===== src/rtl/instr_feeder.sv =====
// Instruction-issue stage: buffers host instruction words in a FIFO and presents
// each one on `inn` for HOLD_CYCLES clocks, driving NOP_WORD when nothing is pending.
module instr_feeder #(
    parameter int          DEPTH       = 8,
    parameter int          HOLD_CYCLES = 4,
    parameter logic [15:0] NOP_WORD    = 16'h0000
) (
    input  logic                     clock,
    input  logic                     reset,
    input  logic                     wr_valid,
    input  logic [15:0]              wr_data,
    output logic                     wr_ready,
    input  logic                     stall,
    output logic [15:0]              inn,
    output logic                     inn_valid,
    output logic [3:0]               phase,
    output logic [$clog2(DEPTH):0]   fifo_level,
    output logic [15:0]              issued_count,
    output logic                     state_dbg
);

    localparam int            AW         = $clog2(DEPTH);
    localparam logic [3:0]    LAST_PHASE = 4'(HOLD_CYCLES - 1);
    localparam logic [AW:0]   FULL_LEVEL = (AW + 1)'(DEPTH);

    typedef enum logic {
        IDLE  = 1'b0,
        ISSUE = 1'b1
    } state_t;

    logic [15:0] mem [DEPTH];
    logic [AW:0] wr_ptr;
    logic [AW:0] rd_ptr;
    logic [AW:0] level;

    state_t      state_q;
    state_t      state_d;
    logic [15:0] inn_d;
    logic        inn_valid_d;
    logic [3:0]  phase_d;

    logic        push;
    logic        pop;
    logic        empty;
    logic        full;
    logic [15:0] head;

    // Handshake: a word transfers on a rising edge where wr_valid && wr_ready;
    // wr_ready depends only on the registered level, never on wr_valid or a same-cycle pop.
    assign full     = (level == FULL_LEVEL);
    assign wr_ready = !full;
    assign push     = wr_valid && wr_ready;

    // Pointers carry a wrap bit so equal pointers always mean empty, never full.
    assign empty = (wr_ptr == rd_ptr);
    assign head  = mem[rd_ptr[AW-1:0]];

    always_ff @(posedge clock) begin
        if (push) begin
            mem[wr_ptr[AW-1:0]] <= wr_data;
        end
    end

    always_ff @(posedge clock or posedge reset) begin
        if (reset) begin
            wr_ptr <= '0;
            rd_ptr <= '0;
            level  <= '0;
        end else begin
            if (push) begin
                wr_ptr <= wr_ptr + (AW + 1)'(1);
            end
            if (pop) begin
                rd_ptr <= rd_ptr + (AW + 1)'(1);
            end
            case ({push, pop})
                2'b10:   level <= level + (AW + 1)'(1);
                2'b01:   level <= level - (AW + 1)'(1);
                default: level <= level;
            endcase
        end
    end

    always_ff @(posedge clock or posedge reset) begin
        if (reset) begin
            state_q      <= IDLE;
            inn          <= NOP_WORD;
            inn_valid    <= 1'b0;
            phase        <= 4'd0;
            issued_count <= 16'd0;
        end else begin
            state_q   <= state_d;
            inn       <= inn_d;
            inn_valid <= inn_valid_d;
            phase     <= phase_d;
            if (pop) begin
                issued_count <= issued_count + 16'd1;
            end
        end
    end

    // IDLE pops regardless of stall; ISSUE only advances or pops when not stalled,
    // so `inn` can change only at a pop or on the return to IDLE.
    always_comb begin
        state_d     = state_q;
        inn_d       = inn;
        inn_valid_d = inn_valid;
        phase_d     = phase;
        pop         = 1'b0;
        case (state_q)
            IDLE: begin
                inn_d       = NOP_WORD;
                inn_valid_d = 1'b0;
                phase_d     = 4'd0;
                if (!empty) begin
                    pop         = 1'b1;
                    inn_d       = head;
                    inn_valid_d = 1'b1;
                    state_d     = ISSUE;
                end
            end
            ISSUE: begin
                if (!stall) begin
                    if (phase != LAST_PHASE) begin
                        phase_d = phase + 4'd1;
                    end else if (!empty) begin
                        pop     = 1'b1;
                        inn_d   = head;
                        phase_d = 4'd0;
                    end else begin
                        inn_d       = NOP_WORD;
                        inn_valid_d = 1'b0;
                        phase_d     = 4'd0;
                        state_d     = IDLE;
                    end
                end
            end
            default: begin
                state_d = IDLE;
            end
        endcase
    end

    assign fifo_level = level;
    assign state_dbg  = (state_q == ISSUE);

endmodule


===== config.mk =====
export PLATFORM = asap7
export DESIGN_NAME = instr_feeder
export DESIGN_NICKNAME = d
export VERILOG_FILES = /design/src/rtl/instr_feeder.sv
export SDC_FILE = /design/constraint.sdc
export NUM_CORES = 1
export LEC_CHECK = 0
export ABC_AREA = 0
export BUFFER_PORTS_ARGS = -buffer_cell BUFx4_ASAP7_75t_R
export CAP_MARGIN = 20
export CORE_ASPECT_RATIO = 2
export CORE_UTILIZATION = 50
export CORNER = TC
export CTS_CLUSTER_DIAMETER = 40
export CTS_CLUSTER_SIZE = 14
export DETAILED_ROUTE_END_ITERATION = 8
export PLACE_DENSITY = 0.76
export SLEW_MARGIN = 25
export SYNTH_ARGS = -nofsm -noshare
export SYNTH_HDL_FRONTEND = slang
export SYNTH_SLANG_ARGS = --single-unit

===== constraint.sdc =====
# times in ps, capacitances in fF
create_clock -name clock -period 680 [get_ports clock]
set_clock_uncertainty 20 [all_clocks]
set_input_delay 34 -clock clock [delete_from_list [all_inputs] [get_ports clock]]
set_output_delay 34 -clock clock [all_outputs]
set_load 2 [all_outputs]

After elaboration in Yosys (flattened, before gate mapping)
Memories as Yosys holds them, arrays and structs flattened.
Index checks and enable logic that the tools add are counted.
W data, S select, Z words.
{ "totals": {"memories": 1, "ram_bits": 128, "reg_bits": 50, "in_bits": 20, "elab_cells": 50} }
{ "mem_list": {"columns": ["memory", "words", "word_bits", "read_ports", "rd_ports_with_merged_regs", "wr", "line_no", "text"], "rows": [
  ["mem", 8, 16, 1, 0, 1, "31", "logic [15:0] mem [DEPTH];"]
]} }
{ "op_classes": {"muxes": 21, "bitwise": 1, "addsub": 6, "reduce_logical": 5, "n_eq_ne": 8} }
{ "ops": {"columns": ["cell", "n"], "rows": [
  ["$mux W16", 3],
  ["$pmux W16 S2", 1],
  ["$add A16 B1 Y16 const B", 1],
  ["$add A4 B1 Y4 const B", 4],
  ["$pmux W4 S2", 2],
  ["$mux W1", 10],
  ["$mux W4", 2],
  ["$pmux W1 S2", 3],
  ["$eq A4 B4 Y1", 1],
  ["$eq A4 B4 Y1 const B", 1],
  ["$ne A2 B2 Y1 const B", 2],
  ["$ne A4 B2 Y1 const B", 1],
  ["$sub A4 B1 Y4 const B", 1],
  ["$reduce_and A3 Y1", 1],
  ["$eq A2 B1 Y1 const B", 1],
  ["$eq A2 B2 Y1 const B", 1],
  ["$ne A2 B1 Y1 const B", 1],
  ["$reduce_and A2 Y1", 1],
  ["$reduce_bool A2 Y1", 1],
  ["$logic_and A1 B1 Y1", 1],
  ["$logic_not A1 Y1", 1],
  ["$not A1 Y1", 1]
]} }

Logic depth before layout (Yosys ltp)
Gate-level depths: netlist of the first run.
{ "logic_depth": {"depth_word": 7, "mapped_depth": 11} }

Worst setup path before layout of the first run
OpenSTA, ideal clock, no wires.
{ "synth_path": {"path_kind": "flip-flop to flip-flop", "startpoint": "register phase[0]", "endpoint": "register level[2], in the netlist fifo_level[2]", "setup_time_ps": 18.9, "setup_slack_ps": 314.8, "t_arrival_ps": 326.3, "n_path_buf": 1, "period_less_slack_ps": 365.2, "stages_incl_launch_ff": 11, "cell_sequence": "DFFASRHQNx1 -> NOR3x1 -> AOI21x1 -> BUFx2 -> OR3x1 -> INVx1 -> FAx1 -> INVx1 -> OR4x1 -> OA21x2 -> XNOR2x2"} }
{ "synth_via": {"elab_chain_cells": 6, "word_cells_on_any_way": 8} }
{ "synth_lines": {"columns": ["item", "line_no", "text"], "rows": [
  ["from (decl)", "16", "output logic [3:0] phase,"],
  ["from (signal assigned)", "95", "phase <= phase_d;"],
  ["$ne A4 B2 Y1 (*)", "124", "if (phase != LAST_PHASE) begin"],
  ["$mux W1 (*)", "124", null],
  ["$mux W1 (*)", "123", "if (!stall) begin"],
  ["$pmux W1 S2 (*)", "110", "case (state_q)"],
  ["$eq A2 B1 Y1 or $eq A2 B2 Y1 (tied branches)", "76", "case ({push, pop})"],
  ["$pmux W4 S2 or $reduce_bool A2 Y1 (tied branches)", null, null],
  ["to (signal assigned)", "77", "2'b10: level <= level + (AW + 1)'(1);"],
  ["to (signal assigned)", "78", "2'b01: level <= level - (AW + 1)'(1);"],
  ["to (signal assigned)", "79", "default: level <= level;"],
  ["to (decl)", "34", "logic [AW:0] level;"]
]} }
Every way passes the cells marked *; elsewhere a longest branch is shown, timed or not.
A chain may end at the register's enable or synchronous reset.

Worst setup path in the final report of the first run
{ "layout_path": {"startpoint": "register rd_ptr[2]", "endpoint": "register level[2], in the netlist fifo_level[2]"} }
{ "layout_via": {"elab_chain_cells": 7, "word_cells_on_any_way": 9} }
{ "layout_lines": {"columns": ["item", "line_no", "text"], "rows": [
  ["from (decl)", "33", "logic [AW:0] rd_ptr;"],
  ["from (signal assigned)", "74", "rd_ptr <= rd_ptr + (AW + 1)'(1);"],
  ["$eq A4 B4 Y1 (*)", "55", "assign empty = (wr_ptr == rd_ptr);"],
  ["$mux W1 (*)", "115, 126", null],
  ["$mux W1", "124", null],
  ["$mux W1", "123", null],
  ["$pmux W1 S2 (*)", "110", null],
  ["$eq A2 B1 Y1 or $eq A2 B2 Y1 (tied branches)", "76", null],
  ["$pmux W4 S2 or $reduce_bool A2 Y1 (tied branches)", null, null]
]} }
Marks and branches as above.

==> flow_summary.html, run 1 <==
<table>
<tr><th>Metric</th><th>Value</th></tr>
<tr><th colspan="2">Timing</th></tr>
<tr><td>Share of the clock period used by the worst path</td><td>0.665</td></tr>
<tr><td>Slew Limit Headroom</td><td>0.169</td></tr>
<tr><td>Final Critical Period</td><td>between 400 and 500 ps</td></tr>
<tr><td>Final hold violations</td><td>0</td></tr>
<tr><td>Least-Margin Pin Slew</td><td>266 ps</td></tr>
<tr><td>Setup TNS Final</td><td>0 ps</td></tr>
<tr><td>RSZ-0062 raised after global routing</td><td>no</td></tr>
<tr><td>Maximum clock frequency</td><td>2.21 GHz</td></tr>
<tr><td># setup viols final</td><td>0</td></tr>
<tr><td>Pins over their slew limit</td><td>0</td></tr>
<tr><th colspan="2">Routing</th></tr>
<tr><td>Total routed wire length on the M2 layer</td><td>799 µm</td></tr>
<tr><td>Number of iterations in the first detailed-routing pass</td><td>4</td></tr>
<tr><td>Routed wire length</td><td>2160 µm</td></tr>
<tr><td>Number of design rule violations left after detail routing</td><td>0</td></tr>
<tr><td>Routed length on M3</td><td>1170 µm</td></tr>
<tr><td>WL M4</td><td>141 µm</td></tr>
<tr><td>Vias after detailed routing</td><td>approximately 7700</td></tr>
<tr><td>Vias per std cell</td><td>roughly 6.5</td></tr>
<tr><td>DRC violation total after the first TritonRoute iteration</td><td>~150</td></tr>
<tr><td>Post-route antenna net violation count</td><td>0</td></tr>
<tr><td>Post-DR wirelength/cell</td><td>1.82 µm</td></tr>
<tr><th colspan="2">Clocking</th></tr>
<tr><td>Number of setup buffers added after CTS</td><td>0</td></tr>
<tr><td>CTS Buffer Depth</td><td>2</td></tr>
<tr><td>Number of buffers inserted during clock tree synthesis</td><td>17</td></tr>
<tr><td>CTS-repair resized insts</td><td>0</td></tr>
<tr><td>Clock-pin slew on the worst setup and hold paths</td><td>13 ps</td></tr>
<tr><td>TritonCTS Sinks</td><td>roughly 180</td></tr>
<tr><td>CTS tree</td><td>done</td></tr>
<tr><td>Level count of the clock H-tree</td><td>4</td></tr>
<tr><td>Clock latency of the later-clocked register in the worst-skew pair</td><td>between 80 and 90 ps</td></tr>
<tr><td>Root buf cell</td><td>BUFx8_ASAP7_75t_R</td></tr>
<tr><th colspan="2">Setup path</th></tr>
<tr><td>Data required, critical path</td><td>717 ps</td></tr>
<tr><td>Critical path launch point type</td><td>flop</td></tr>
<tr><td>Worst path arrival time</td><td>approximately 500 ps</td></tr>
<tr><td>Largest driver fanout on the critical path</td><td>20</td></tr>
<tr><td>Setup CP Type</td><td>flop to flop</td></tr>
<tr><td>Worst Setup End Kind</td><td>flop</td></tr>
<tr><th colspan="2">Floorplan</th></tr>
<tr><td>Top-Level Pins</td><td>63</td></tr>
<tr><td>Width of the die</td><td>12.9 µm</td></tr>
<tr><td>Area enclosed by the die boundary</td><td>307 µm²</td></tr>
<tr><td>Initial Util</td><td>0.507</td></tr>
<tr><td>Floorplan core area</td><td>234 µm²</td></tr>
<tr><td>Die Ht</td><td>23.8 µm</td></tr>
<tr><td>Std cell rows</td><td>80</td></tr>
<tr><th colspan="2">Finish</th></tr>
<tr><td>Multi-input gate area</td><td>about 53 µm²</td></tr>
<tr><td>Number of standard cells in the final layout excluding fillers</td><td>approximately 1200</td></tr>
<tr><td># diodes</td><td>0</td></tr>
<tr><td>Number of filler cells placed in the layout</td><td>around 1200</td></tr>
<tr><td>Area taken by flip-flops and latches</td><td>56.3 µm²</td></tr>
<tr><td>Total number of nets in the final design</td><td>1035</td></tr>
<tr><td>Final core utilization</td><td>0.596</td></tr>
<tr><td>Syn-to-layout area delta</td><td>17.4%</td></tr>
<tr><td>Most common cell after layout, fill and taps aside</td><td>DFFHQNx1_ASAP7_75t_R</td></tr>
<tr><td>Commonest cells after routing, fill and taps aside</td><td>DFFHQNx1_ASAP7_75t_R, NAND2x1_ASAP7_75t_R, INVx1_ASAP7_75t_R, AO21x1_ASAP7_75t_R, NOR2x1_ASAP7_75t_R</td></tr>
<tr><td>Share of post-route cells with drive strength above 1</td><td>0.301</td></tr>
<tr><th colspan="2">Place</th></tr>
<tr><td>Placed wire-length estimate</td><td>1360 µm</td></tr>
<tr><td>Routability Congestion</td><td>0.525</td></tr>
<tr><td>Number of input and output port buffers inserted</td><td>62</td></tr>
<tr><td>Placed cells</td><td>1112</td></tr>
<tr><th colspan="2">Synthesis</th></tr>
<tr><td>Seq cells post-synth</td><td>178</td></tr>
<tr><td>Sequential-to-total area share from yosys stat</td><td>0.473</td></tr>
<tr><td>Number of warning messages in the yosys log</td><td>1</td></tr>
<tr><td>Syn Inst Count</td><td>~900</td></tr>
<tr><td>Ranking of synthesized cells by area</td><td>DFFHQNx1_ASAP7_75t_R, DFFASRHQNx1_ASAP7_75t_R, NAND2x1_ASAP7_75t_R, OA211x2_ASAP7_75t_R, AO21x1_ASAP7_75t_R</td></tr>
<tr><td>Netlist area before placement</td><td>119 µm²</td></tr>
<tr><td>Cell taking the most area after synthesis</td><td>DFFHQNx1_ASAP7_75t_R</td></tr>
<tr><td>Share of Yosys cell area claimed by the top area cell type</td><td>0.314</td></tr>
<tr><td>Post-Syn Area per Cell</td><td>approximately 0.13 µm²</td></tr>
<tr><td>Synth cell types</td><td>27</td></tr>
<tr><th colspan="2">Outcome</th></tr>
<tr><td>Outcome</td><td>finished, final reports clean</td></tr>
<tr><th colspan="2">Pwr</th></tr>
<tr><td>Power density normalized to cell area</td><td>12400 nW/µm²</td></tr>
<tr><td>Standby leakage power</td><td>approximately 110 nW</td></tr>
<tr><td>Max IR drop VDD</td><td>7540 µV</td></tr>
<tr><td>Total Power</td><td>between 0.0015 and 0.002 W</td></tr>
<tr><th colspan="2">Hold path</th></tr>
<tr><td>Class of the tightest hold or removal check</td><td>input pin to flop</td></tr>
<tr><th colspan="2">Global routing</th></tr>
<tr><td>Vias in the first global route</td><td>between 7000 and 8000</td></tr>
<tr><td>Largest net degree at the start of global routing</td><td>132</td></tr>
<tr><td>Overflow left after global routing</td><td>0</td></tr>
<tr><td>GR Util All Layers</td><td>0.0890</td></tr>
<tr><td>First-pass GRT wire length</td><td>3500 µm</td></tr>
<tr><th colspan="2">Run</th></tr>
<tr><td>Number of max-capacitance violations reported</td><td>0</td></tr>
</table>
-- metal layers --
layer  vias up  part of all wire  global-route usage
M2        4274              0.37               0.185
M3         259              0.54               0.199
M5           0             0.020              0.0238
M1        3113                 -                   -
M6           0                 0                   0
M4          27             0.065              0.0238
M7           -                 0                   0
-- flip-flops by register name, summed over array words and instances (netlist names) --
| signal | cells |
|---|---|
| rd_ptr | 4 |
| state_dbg | 1 |
| issued_count | 16 |
| fifo_level | 4 |
| phase | 4 |
| wr_ptr | 4 |
| inn_valid | 1 |
| mem | 128 |
| inn | 16 |
-- worst max-delay path, stage by stage, from the launching register on --
cell                     delay (ps)
DFFASRHQNx1_ASAP7_75t_R         132
XNOR2x2_ASAP7_75t_R              45
AND4x1_ASAP7_75t_R               57
OR3x1_ASAP7_75t_R                35
INVx1_ASAP7_75t_R                16
FAx1_ASAP7_75t_R                 22
INVx1_ASAP7_75t_R                19
OR4x1_ASAP7_75t_R                35
OA21x2_ASAP7_75t_R               20
XNOR2x2_ASAP7_75t_R              28
-- kinds of logic after synthesis --
logic type | Yosys count | share of synthesized area
simple gates | 277 | 0.208
compound gates | 226 | 0.195
flops | 178 | 0.473
buf+inv | 172 | 0.0776
xor+xnor | 33 | 0.0448
fa+ha+maj | 1 | 0.00172
other cells | 1 | 0.000368
-- cell type report --
class,count,area share
multi-input combinational,537,0.382
tie,50,0.0157
inverter,115,0.0361
clock inverter,7,0.00386
timing repair buffer,115,0.0785
sequential,178,0.403
clock buffer,25,0.0473
tap,160,0.0334
-- cells in the mapped netlist, drive strengths merged --
cell type  count
AND2           6
NOR3           1
OR5            4
XOR2           7
DFFASRHQN     50
OAI21          3
NAND2        117
FA             1
AOI21          3
OR4            8
NAND3          1
AND3           8
OR2            4
OR3           41
OA21          54
AND4           5
NOR2          82
AO32          16
AO21          84
TIEHI          1
BUF           57
OA211         66
INV          115
XNOR2         26
DFFHQN       128
-- power by group --
group / internal, W / total [W] / switching [W]
registers: 0.000561 / 0.000684 / 0.000123
clock network: 0.000206 / 0.000332 / 0.000125
logic: 0.000408 / 0.000723 / 0.000315
-- timing repair --
item / in CTS / in global routing
endpoints found under the hold margin: 145 / 16
hold buffers: 36 / 2
endpoints found under the setup margin: 0 / 0
-- worst paths after layout --
path	endpoint	depth (start not counted)	start	slack, ps
worst max-delay path	fifo_level[2]	9	rd_ptr[2]	228
worst min-delay path	fifo_level[3]	5	wr_valid	4
worst max register to register	fifo_level[2]	9	rd_ptr[2]	228
worst min register to register	mem[7][5]	2	mem[7][5]	46
max in group asynchronous	wr_ptr[0]	7	reset	518
min in group asynchronous	issued_count[15]	5	reset	9
-- through the flow --
stage               area (µm²)  hold WS, ps  setup slack [ps]
floorplan                  121         22.2               315
global placement           129         45.6               244
detailed placement         129         45.2               236
CTS                        139        0.937               231
global route               140         2.21               216
finish                     140         3.81               228
(Power assumes the default switching activity.)
==> inputs of run 2 (changes only) <==
==> constraint.sdc (replaced) <==
# times in ps, capacitances in fF
create_clock -name clock -period 420 [get_ports clock]
set_clock_uncertainty 20 [all_clocks]
set_input_delay 21 -clock clock [delete_from_list [all_inputs] [get_ports clock]]
set_output_delay 21 -clock clock [all_outputs]
set_load 2 [all_outputs]
==> flow_summary.html, run 2 (synthesis results as in run 1) <==
<table>
<tr><th>Metric</th><th>Value</th></tr>
<tr><th colspan="2">Clocking</th></tr>
<tr><td>CTS-repair resized insts</td><td>0</td></tr>
<tr><td>Clock-pin slew on the worst setup and hold paths</td><td>13 ps</td></tr>
<tr><td>Root buf cell</td><td>BUFx8_ASAP7_75t_R</td></tr>
<tr><td>CTS tree</td><td>done</td></tr>
<tr><td>Level count of the clock H-tree</td><td>4</td></tr>
<tr><td>TritonCTS Sinks</td><td>178</td></tr>
<tr><td>CTS Buffer Depth</td><td>2</td></tr>
<tr><td>Clock latency of the later-clocked register in the worst-skew pair</td><td>80 ps</td></tr>
<tr><td>Number of buffers inserted during clock tree synthesis</td><td>17</td></tr>
<tr><th colspan="2">Pwr</th></tr>
<tr><td>Share of power burned in registers</td><td>0.369</td></tr>
<tr><td>Max IR drop VDD</td><td>8970 µV</td></tr>
<tr><td>Share of power burned in combinational logic</td><td>0.427</td></tr>
<tr><td>Cell-internal power</td><td>0.00201 W</td></tr>
<tr><td>Clock share of power</td><td>0.204</td></tr>
<tr><td>Net switching fraction of the power</td><td>0.317</td></tr>
<tr><td>Standby leakage power</td><td>115 nW</td></tr>
<tr><td>Net switching power of the design</td><td>between 0.0009 and 0.001 W</td></tr>
<tr><td>Power density normalized to cell area</td><td>approximately 20000 nW/µm²</td></tr>
<tr><th colspan="2">Timing</th></tr>
<tr><td>Pins over their slew limit</td><td>0</td></tr>
<tr><td>Final Hold Slack</td><td>roughly 4.9 ps</td></tr>
<tr><td>Maximum clock frequency</td><td>2.80 GHz</td></tr>
<tr><td>Share of the clock period used by the worst path</td><td>0.850</td></tr>
<tr><td>Final hold violations</td><td>0</td></tr>
<tr><td>Slew Limit Headroom</td><td>0.505</td></tr>
<tr><td>Final Critical Period</td><td>357 ps</td></tr>
<tr><td># setup viols final</td><td>0</td></tr>
<tr><td>RSZ-0062 raised after global routing</td><td>no</td></tr>
<tr><td>Least-Margin Pin Slew</td><td>158 ps</td></tr>
<tr><td>Setup TNS Final</td><td>0 ps</td></tr>
<tr><th colspan="2">Setup path</th></tr>
<tr><td>Critical path cell sequence</td><td>OR5x1 -&gt; OR5x1 -&gt; OR5x1 -&gt; OR5x1 -&gt; XNOR2x1</td></tr>
<tr><td>Largest incremental delay on the critical path</td><td>between 70 and 80 ps</td></tr>
<tr><td>Cell type group with the largest total delay on the critical path</td><td>simple AND/OR/NAND/NOR gates</td></tr>
<tr><td>Worst-path cell with the longest stage delay</td><td>DFFASRHQNx1_ASAP7_75t_R</td></tr>
<tr><td>Data required, critical path</td><td>roughly 460 ps</td></tr>
<tr><td>Worst Setup End Kind</td><td>flop</td></tr>
<tr><td>Setup CP Type</td><td>flop to flop</td></tr>
<tr><td>Largest driver fanout on the critical path</td><td>5</td></tr>
<tr><td>Worst path arrival time</td><td>394 ps</td></tr>
<tr><td>Critical path launch point type</td><td>flop</td></tr>
<tr><td>Most repeated library cell on the critical path</td><td>OR5x1_ASAP7_75t_R</td></tr>
<tr><td>Count of buffering cells on the critical path with inverters included</td><td>0</td></tr>
<tr><th colspan="2">Global routing</th></tr>
<tr><td>First-pass GRT wire length</td><td>3580 µm</td></tr>
<tr><td>GR Util All Layers</td><td>0.0914</td></tr>
<tr><td>Largest net degree at the start of global routing</td><td>131</td></tr>
<tr><td>Vias in the first global route</td><td>7428</td></tr>
<tr><td>Overflow left after global routing</td><td>0</td></tr>
<tr><th colspan="2">Routing</th></tr>
<tr><td>Total routed wire length on the M2 layer</td><td>808 µm</td></tr>
<tr><td>Number of design rule violations left after detail routing</td><td>0</td></tr>
<tr><td>Vias after detailed routing</td><td>7976</td></tr>
<tr><td>Vias per std cell</td><td>6.49</td></tr>
<tr><td>Routed wire length</td><td>2230 µm</td></tr>
<tr><td>Routed length on M3</td><td>1200 µm</td></tr>
<tr><td>Number of iterations in the first detailed-routing pass</td><td>4</td></tr>
<tr><td>DRC violation total after the first TritonRoute iteration</td><td>approximately 140</td></tr>
<tr><td>Post-route antenna net violation count</td><td>0</td></tr>
<tr><td>Post-DR wirelength/cell</td><td>1.81 µm</td></tr>
<tr><td>WL M4</td><td>180 µm</td></tr>
<tr><th colspan="2">Finish</th></tr>
<tr><td>Most common cell after layout, fill and taps aside</td><td>DFFHQNx1_ASAP7_75t_R</td></tr>
<tr><td>Share of post-route cells with drive strength above 1</td><td>0.328</td></tr>
<tr><td># diodes</td><td>0</td></tr>
<tr><td>Total number of nets in the final design</td><td>1077</td></tr>
<tr><td>Flip-flop count of the largest register after layout</td><td>approximately 130</td></tr>
<tr><td>Syn-to-layout area delta</td><td>21.3%</td></tr>
<tr><td>Final design area excluding fillers</td><td>144 µm²</td></tr>
<tr><td>Commonest cells after routing, fill and taps aside</td><td>DFFHQNx1_ASAP7_75t_R, NAND2x1_ASAP7_75t_R, INVx1_ASAP7_75t_R, AO21x1_ASAP7_75t_R, NOR2x1_ASAP7_75t_R</td></tr>
<tr><th colspan="2">Floorplan</th></tr>
<tr><td>Initial Util</td><td>0.507</td></tr>
<tr><td>Top-Level Pins</td><td>63</td></tr>
<tr><td>Floorplan core area</td><td>234 µm²</td></tr>
<tr><td>Area enclosed by the die boundary</td><td>307 µm²</td></tr>
<tr><td>Std cell rows</td><td>80</td></tr>
<tr><td>Die Ht</td><td>between 20 and 25 µm</td></tr>
<tr><td>Width of the die</td><td>12.9 µm</td></tr>
<tr><th colspan="2">Run</th></tr>
<tr><td>Number of max-capacitance violations reported</td><td>0</td></tr>
<tr><th colspan="2">Place</th></tr>
<tr><td>Number of input and output port buffers inserted</td><td>62</td></tr>
<tr><td>Routability Congestion</td><td>slightly above 0.5</td></tr>
<tr><td>Placed wire-length estimate</td><td>1390 µm</td></tr>
<tr><td>Area after detailed placement</td><td>130 µm²</td></tr>
<tr><th colspan="2">Outcome</th></tr>
<tr><td>Outcome</td><td>finished, final reports clean</td></tr>
<tr><th colspan="2">Hold path</th></tr>
<tr><td>Class of the tightest hold or removal check</td><td>input pin to flop</td></tr>
</table>
[run 2: through the flow]
stage,util,worst slack [ps],std cells,total power (W)
final,0.615,63.1,1229,0.00294
after global routing,0.615,53.2,1229,0.00303
after CTS,0.609,63.7,1223,0.00292
after detailed placement,0.553,64.6,1121,0.00229
after global placement,0.553,68.5,1121,0.00227
after floorplan,-,54.8,937,0.00211
[run 2: metal layers]
metal,GRT usage,part of all wire,up-vias
M3,0.201,0.54,327
M2,0.195,0.36,4425
M7,0,0,-
M1,-,-,3198
M5,0.0223,0.016,0
M6,0,0,0
M4,0.0263,0.081,26
[run 2: final cells by class]
cell class | instances | area [µm²]
clock buffer | 30 | 7.90
fill | 1179 | 90.2
sequential | 178 | 56.3
timing repair buffer | 157 | 14.7
tie | 50 | 2.19
clock inverter | 2 | 0.175
tap | 160 | 4.67
inverter | 115 | 5.04
multi-input combinational | 537 | 53.3
[run 2: what timing repair did]
item	in CTS	in global routing
endpoints found under the hold margin	185	14
hold buffers	70	2
setup endpoints to repair	0	0
setup buffers	0	0
[run 2: worst min-delay path: cells and delay by family]
family / cells / cell delay, ps
AO/OA/AOI/OAI: 1 / 20
buffers and inverters: 4 / 62
AND/OR/NAND/NOR: 1 / 14
[run 2: worst paths after layout]
kind / start / to / slack [ps] / cells past startpoint
min in group asynchronous: reset / issued_count[6] / 14 / 6
max in group asynchronous: reset / inn[13] / 256 / 8
worst min register to register: mem[3][10] / mem[3][10] / 46 / 2
worst max-delay path: issued_count[1] / issued_count[15] / 63 / 5
worst max register to register: issued_count[1] / issued_count[15] / 63 / 5
worst min-delay path: stall / phase[1] / 5 / 6
[run 2: power groups by stage]
stage	registers (W)	logic (W)	clock network (W)
floorplan	0.00108	0.00103	0
global placement	0.00109	0.00118	0
detailed placement	0.00110	0.00119	0
CTS	0.00109	0.00123	0.000602
global route	0.00110	0.00132	0.000617
finish	0.00109	0.00125	0.000599
==> inputs of run 3 (changes only) <==
==> constraint.sdc (replaced) <==
# times in ps, capacitances in fF
create_clock -name clock -period 360 [get_ports clock]
set_clock_uncertainty 20 [all_clocks]
set_input_delay 18 -clock clock [delete_from_list [all_inputs] [get_ports clock]]
set_output_delay 18 -clock clock [all_outputs]
set_load 2 [all_outputs]
==> flow_summary.html, run 3 (synthesis results as in run 1) <==
<table>
<tr><th>Metric</th><th>Value</th></tr>
<tr><th colspan="2">Pwr</th></tr>
<tr><td>Power density normalized to cell area</td><td>23600 nW/µm²</td></tr>
<tr><td>Total Power</td><td>~0.0034 W</td></tr>
<tr><td>Standby leakage power</td><td>116 nW</td></tr>
<tr><td>Max IR drop VDD</td><td>10800 µV</td></tr>
<tr><th colspan="2">Global routing</th></tr>
<tr><td>Vias in the first global route</td><td>around 7300</td></tr>
<tr><td>M3 GRT Util</td><td>0.203</td></tr>
<tr><td>Overflow left after global routing</td><td>0</td></tr>
<tr><td>Global route hottest layer</td><td>M3</td></tr>
<tr><td>M2 usage in global routing</td><td>0.189</td></tr>
<tr><td>Largest net degree at the start of global routing</td><td>131</td></tr>
<tr><td>GR Util All Layers</td><td>0.0914</td></tr>
<tr><td>First-pass GRT wire length</td><td>3560 µm</td></tr>
<tr><td>M4 usage in global routing</td><td>0.0272</td></tr>
<tr><th colspan="2">Floorplan</th></tr>
<tr><td>Initial Util</td><td>0.507</td></tr>
<tr><td>Floorplan core area</td><td>234 µm²</td></tr>
<tr><td>Width of the die</td><td>12.9 µm</td></tr>
<tr><td>Std cell rows</td><td>80</td></tr>
<tr><td>Top-Level Pins</td><td>63</td></tr>
<tr><td>Die Ht</td><td>~24 µm</td></tr>
<tr><td>Area enclosed by the die boundary</td><td>307 µm²</td></tr>
<tr><th colspan="2">Clocking</th></tr>
<tr><td>Number of setup buffers added after CTS</td><td>0</td></tr>
<tr><td>Root buf cell</td><td>BUFx8_ASAP7_75t_R</td></tr>
<tr><td>Level count of the clock H-tree</td><td>4</td></tr>
<tr><td>Number of buffers inserted during clock tree synthesis</td><td>17</td></tr>
<tr><td>TritonCTS Sinks</td><td>178</td></tr>
<tr><td>Clock latency of the later-clocked register in the worst-skew pair</td><td>80 ps</td></tr>
<tr><td>CTS Buffer Depth</td><td>2</td></tr>
<tr><td>CTS tree</td><td>done</td></tr>
<tr><td>Clock-pin slew on the worst setup and hold paths</td><td>13 ps</td></tr>
<tr><th colspan="2">Setup path</th></tr>
<tr><td>Critical path launch point type</td><td>flop</td></tr>
<tr><td>Most repeated library cell on the critical path</td><td>OR3x1_ASAP7_75t_R</td></tr>
<tr><td>Worst path arrival time</td><td>401 ps</td></tr>
<tr><td>Count of buffering cells on the critical path with inverters included</td><td>2</td></tr>
<tr><td>Data required, critical path</td><td>slightly below 400 ps</td></tr>
<tr><td>Critical path cell sequence</td><td>BUFx10 -&gt; BUFx24 -&gt; OR3x1 -&gt; OR3x1 -&gt; XOR2x2</td></tr>
<tr><td>Worst reg2reg path depth</td><td>5</td></tr>
<tr><td>Cell type group with the largest total delay on the critical path</td><td>buffers and inverters</td></tr>
<tr><td>Worst Setup End Kind</td><td>flop</td></tr>
<tr><td>Largest driver fanout on the critical path</td><td>77</td></tr>
<tr><td>Count of cell instances traversed by the critical path</td><td>5</td></tr>
<tr><td>Largest incremental delay on the critical path</td><td>slightly above 70 ps</td></tr>
<tr><td>Worst-path cell with the longest stage delay</td><td>DFFASRHQNx1_ASAP7_75t_R</td></tr>
<tr><td>Setup CP Type</td><td>flop to flop</td></tr>
<tr><th colspan="2">Timing</th></tr>
<tr><td># setup viols final</td><td>1</td></tr>
<tr><td>Setup TNS Final</td><td>-3.67 ps</td></tr>
<tr><td>RSZ-0062 raised after global routing</td><td>no</td></tr>
<tr><td>Final Critical Period</td><td>364 ps</td></tr>
<tr><td>Final setup margin</td><td>-3.67 ps</td></tr>
<tr><td>Maximum clock frequency</td><td>2.75 GHz</td></tr>
<tr><td>Slew Limit Headroom</td><td>0.510</td></tr>
<tr><td>Pins over their slew limit</td><td>0</td></tr>
<tr><td>Share of the clock period used by the worst path</td><td>1.01</td></tr>
<tr><td>Final hold violations</td><td>0</td></tr>
<tr><td>Least-Margin Pin Slew</td><td>157 ps</td></tr>
<tr><th colspan="2">Finish</th></tr>
<tr><td>Total number of nets in the final design</td><td>roughly 1100</td></tr>
<tr><td>Flip-flop count of the largest register after layout</td><td>128</td></tr>
<tr><td>Area taken by flip-flops and latches</td><td>56.3 µm²</td></tr>
<tr><td>Final design area excluding fillers</td><td>145 µm²</td></tr>
<tr><td>Syn-to-layout area delta</td><td>22.1%</td></tr>
<tr><td>Commonest cells after routing, fill and taps aside</td><td>DFFHQNx1_ASAP7_75t_R, NAND2x1_ASAP7_75t_R, INVx1_ASAP7_75t_R, AO21x1_ASAP7_75t_R, NOR2x1_ASAP7_75t_R</td></tr>
<tr><td>Multi-input gate area</td><td>53.3 µm²</td></tr>
<tr><td>Most common cell after layout, fill and taps aside</td><td>DFFHQNx1_ASAP7_75t_R</td></tr>
<tr><td>Number of standard cells in the final layout excluding fillers</td><td>1240</td></tr>
<tr><td>Number of filler cells placed in the layout</td><td>1153</td></tr>
<tr><td>Share of post-route cells with drive strength above 1</td><td>0.335</td></tr>
<tr><td># diodes</td><td>0</td></tr>
<tr><th colspan="2">Routing</th></tr>
<tr><td>Post-DR wirelength/cell</td><td>roughly 1.8 µm</td></tr>
<tr><td>Vias per std cell</td><td>6.52</td></tr>
<tr><td>WL M4</td><td>196 µm</td></tr>
<tr><td>Post-route antenna net violation count</td><td>0</td></tr>
<tr><td>Number of iterations in the first detailed-routing pass</td><td>4</td></tr>
<tr><td>Number of design rule violations left after detail routing</td><td>0</td></tr>
<tr><td>DRC violation total after the first TritonRoute iteration</td><td>146</td></tr>
<tr><td>Vias after detailed routing</td><td>approximately 8100</td></tr>
<tr><td>Routed wire length</td><td>~2200 µm</td></tr>
<tr><td>Routed length on M3</td><td>around 1200 µm</td></tr>
<tr><td>Total routed wire length on the M2 layer</td><td>approximately 800 µm</td></tr>
<tr><th colspan="2">Hold path</th></tr>
<tr><td>Class of the tightest hold or removal check</td><td>input pin to flop</td></tr>
<tr><td>Hold path cells</td><td>5</td></tr>
<tr><th colspan="2">Place</th></tr>
<tr><td>Placed wire-length estimate</td><td>1390 µm</td></tr>
<tr><td>Placed cells</td><td>1132</td></tr>
<tr><td>Number of input and output port buffers inserted</td><td>62</td></tr>
<tr><td>Routability Congestion</td><td>0.510</td></tr>
<tr><td>Area after detailed placement</td><td>around 130 µm²</td></tr>
<tr><th colspan="2">Run</th></tr>
<tr><td>Number of max-capacitance violations reported</td><td>0</td></tr>
<tr><th colspan="2">Outcome</th></tr>
<tr><td>Violated checks</td><td>negative setup slack</td></tr>
<tr><td>Outcome</td><td>finished, violations left</td></tr>
</table>
## run 3: cell types whose count changed in the layout (fill, tap and decap cells not counted), sizes merged
cell  before  now
BUF      187  196
INV      117  119
## run 3: area by class of cell
cell class                 instances  area share
clock buffer                      28      0.0523
inverter                         115      0.0348
sequential                       178       0.388
tap                              160      0.0322
tie                               50      0.0151
multi-input combinational        537       0.368
clock inverter                     4     0.00211
timing repair buffer             168       0.108
## run 3: metal layers
layer  part of all wire  up-vias
M1                    -     3218
M2                 0.35     4436
M3                 0.54      399
M4                0.088       37
M5                0.017        0
M6                    0        0
M7                    0        -
## run 3: worst paths after layout
kind | start | endpoint | slack [ps]
max | rd_ptr[0] | rd_ptr[3] | -4
min | stall | phase[0] | 4
max in group asynchronous | reset | wr_ptr[1] | 201
min in group asynchronous | reset | issued_count[14] | 10
max reg2reg | rd_ptr[0] | rd_ptr[3] | -4
min reg2reg | mem[7][0] | mem[7][0] | 46
## run 3: through the flow
stage | setup WS, ps | util | hold WS, ps
2_1_floorplan | -3.42 | - | 6.20
3_5_place_dp | 14.0 | 0.559 | 38.1
3_3_place_gp | 18.5 | 0.559 | 37.9
4_1_cts | 16.8 | 0.614 | 1.80
5_1_grt | 8.96 | 0.619 | 1.32
6_report | -3.67 | 0.619 | 3.93
## run 3: where the power goes
part / switching (W) / internal [W] / total [W]
logic: 0.000648 / 0.000832 / 0.00148
clock network: 0.000237 / 0.000445 / 0.000682
registers: 0.000198 / 0.00106 / 0.00126
total: 0.00108 / 0.00234 / 0.00342
## run 3: worst register-to-register path: cells and delay by family (launching register included)
family	cells	stage delay, ps
buf+inv	2	108
simple gates	2	105
flops	1	72
xor+xnor	1	35
## run 3: timing repair
item / 4_1_cts / 5_1_grt
hold buffers: 71 / 2
setup endpoints to repair: 0 / 0
endpoints found under the hold margin: 184 / 14
resized for setup: 0 / 0
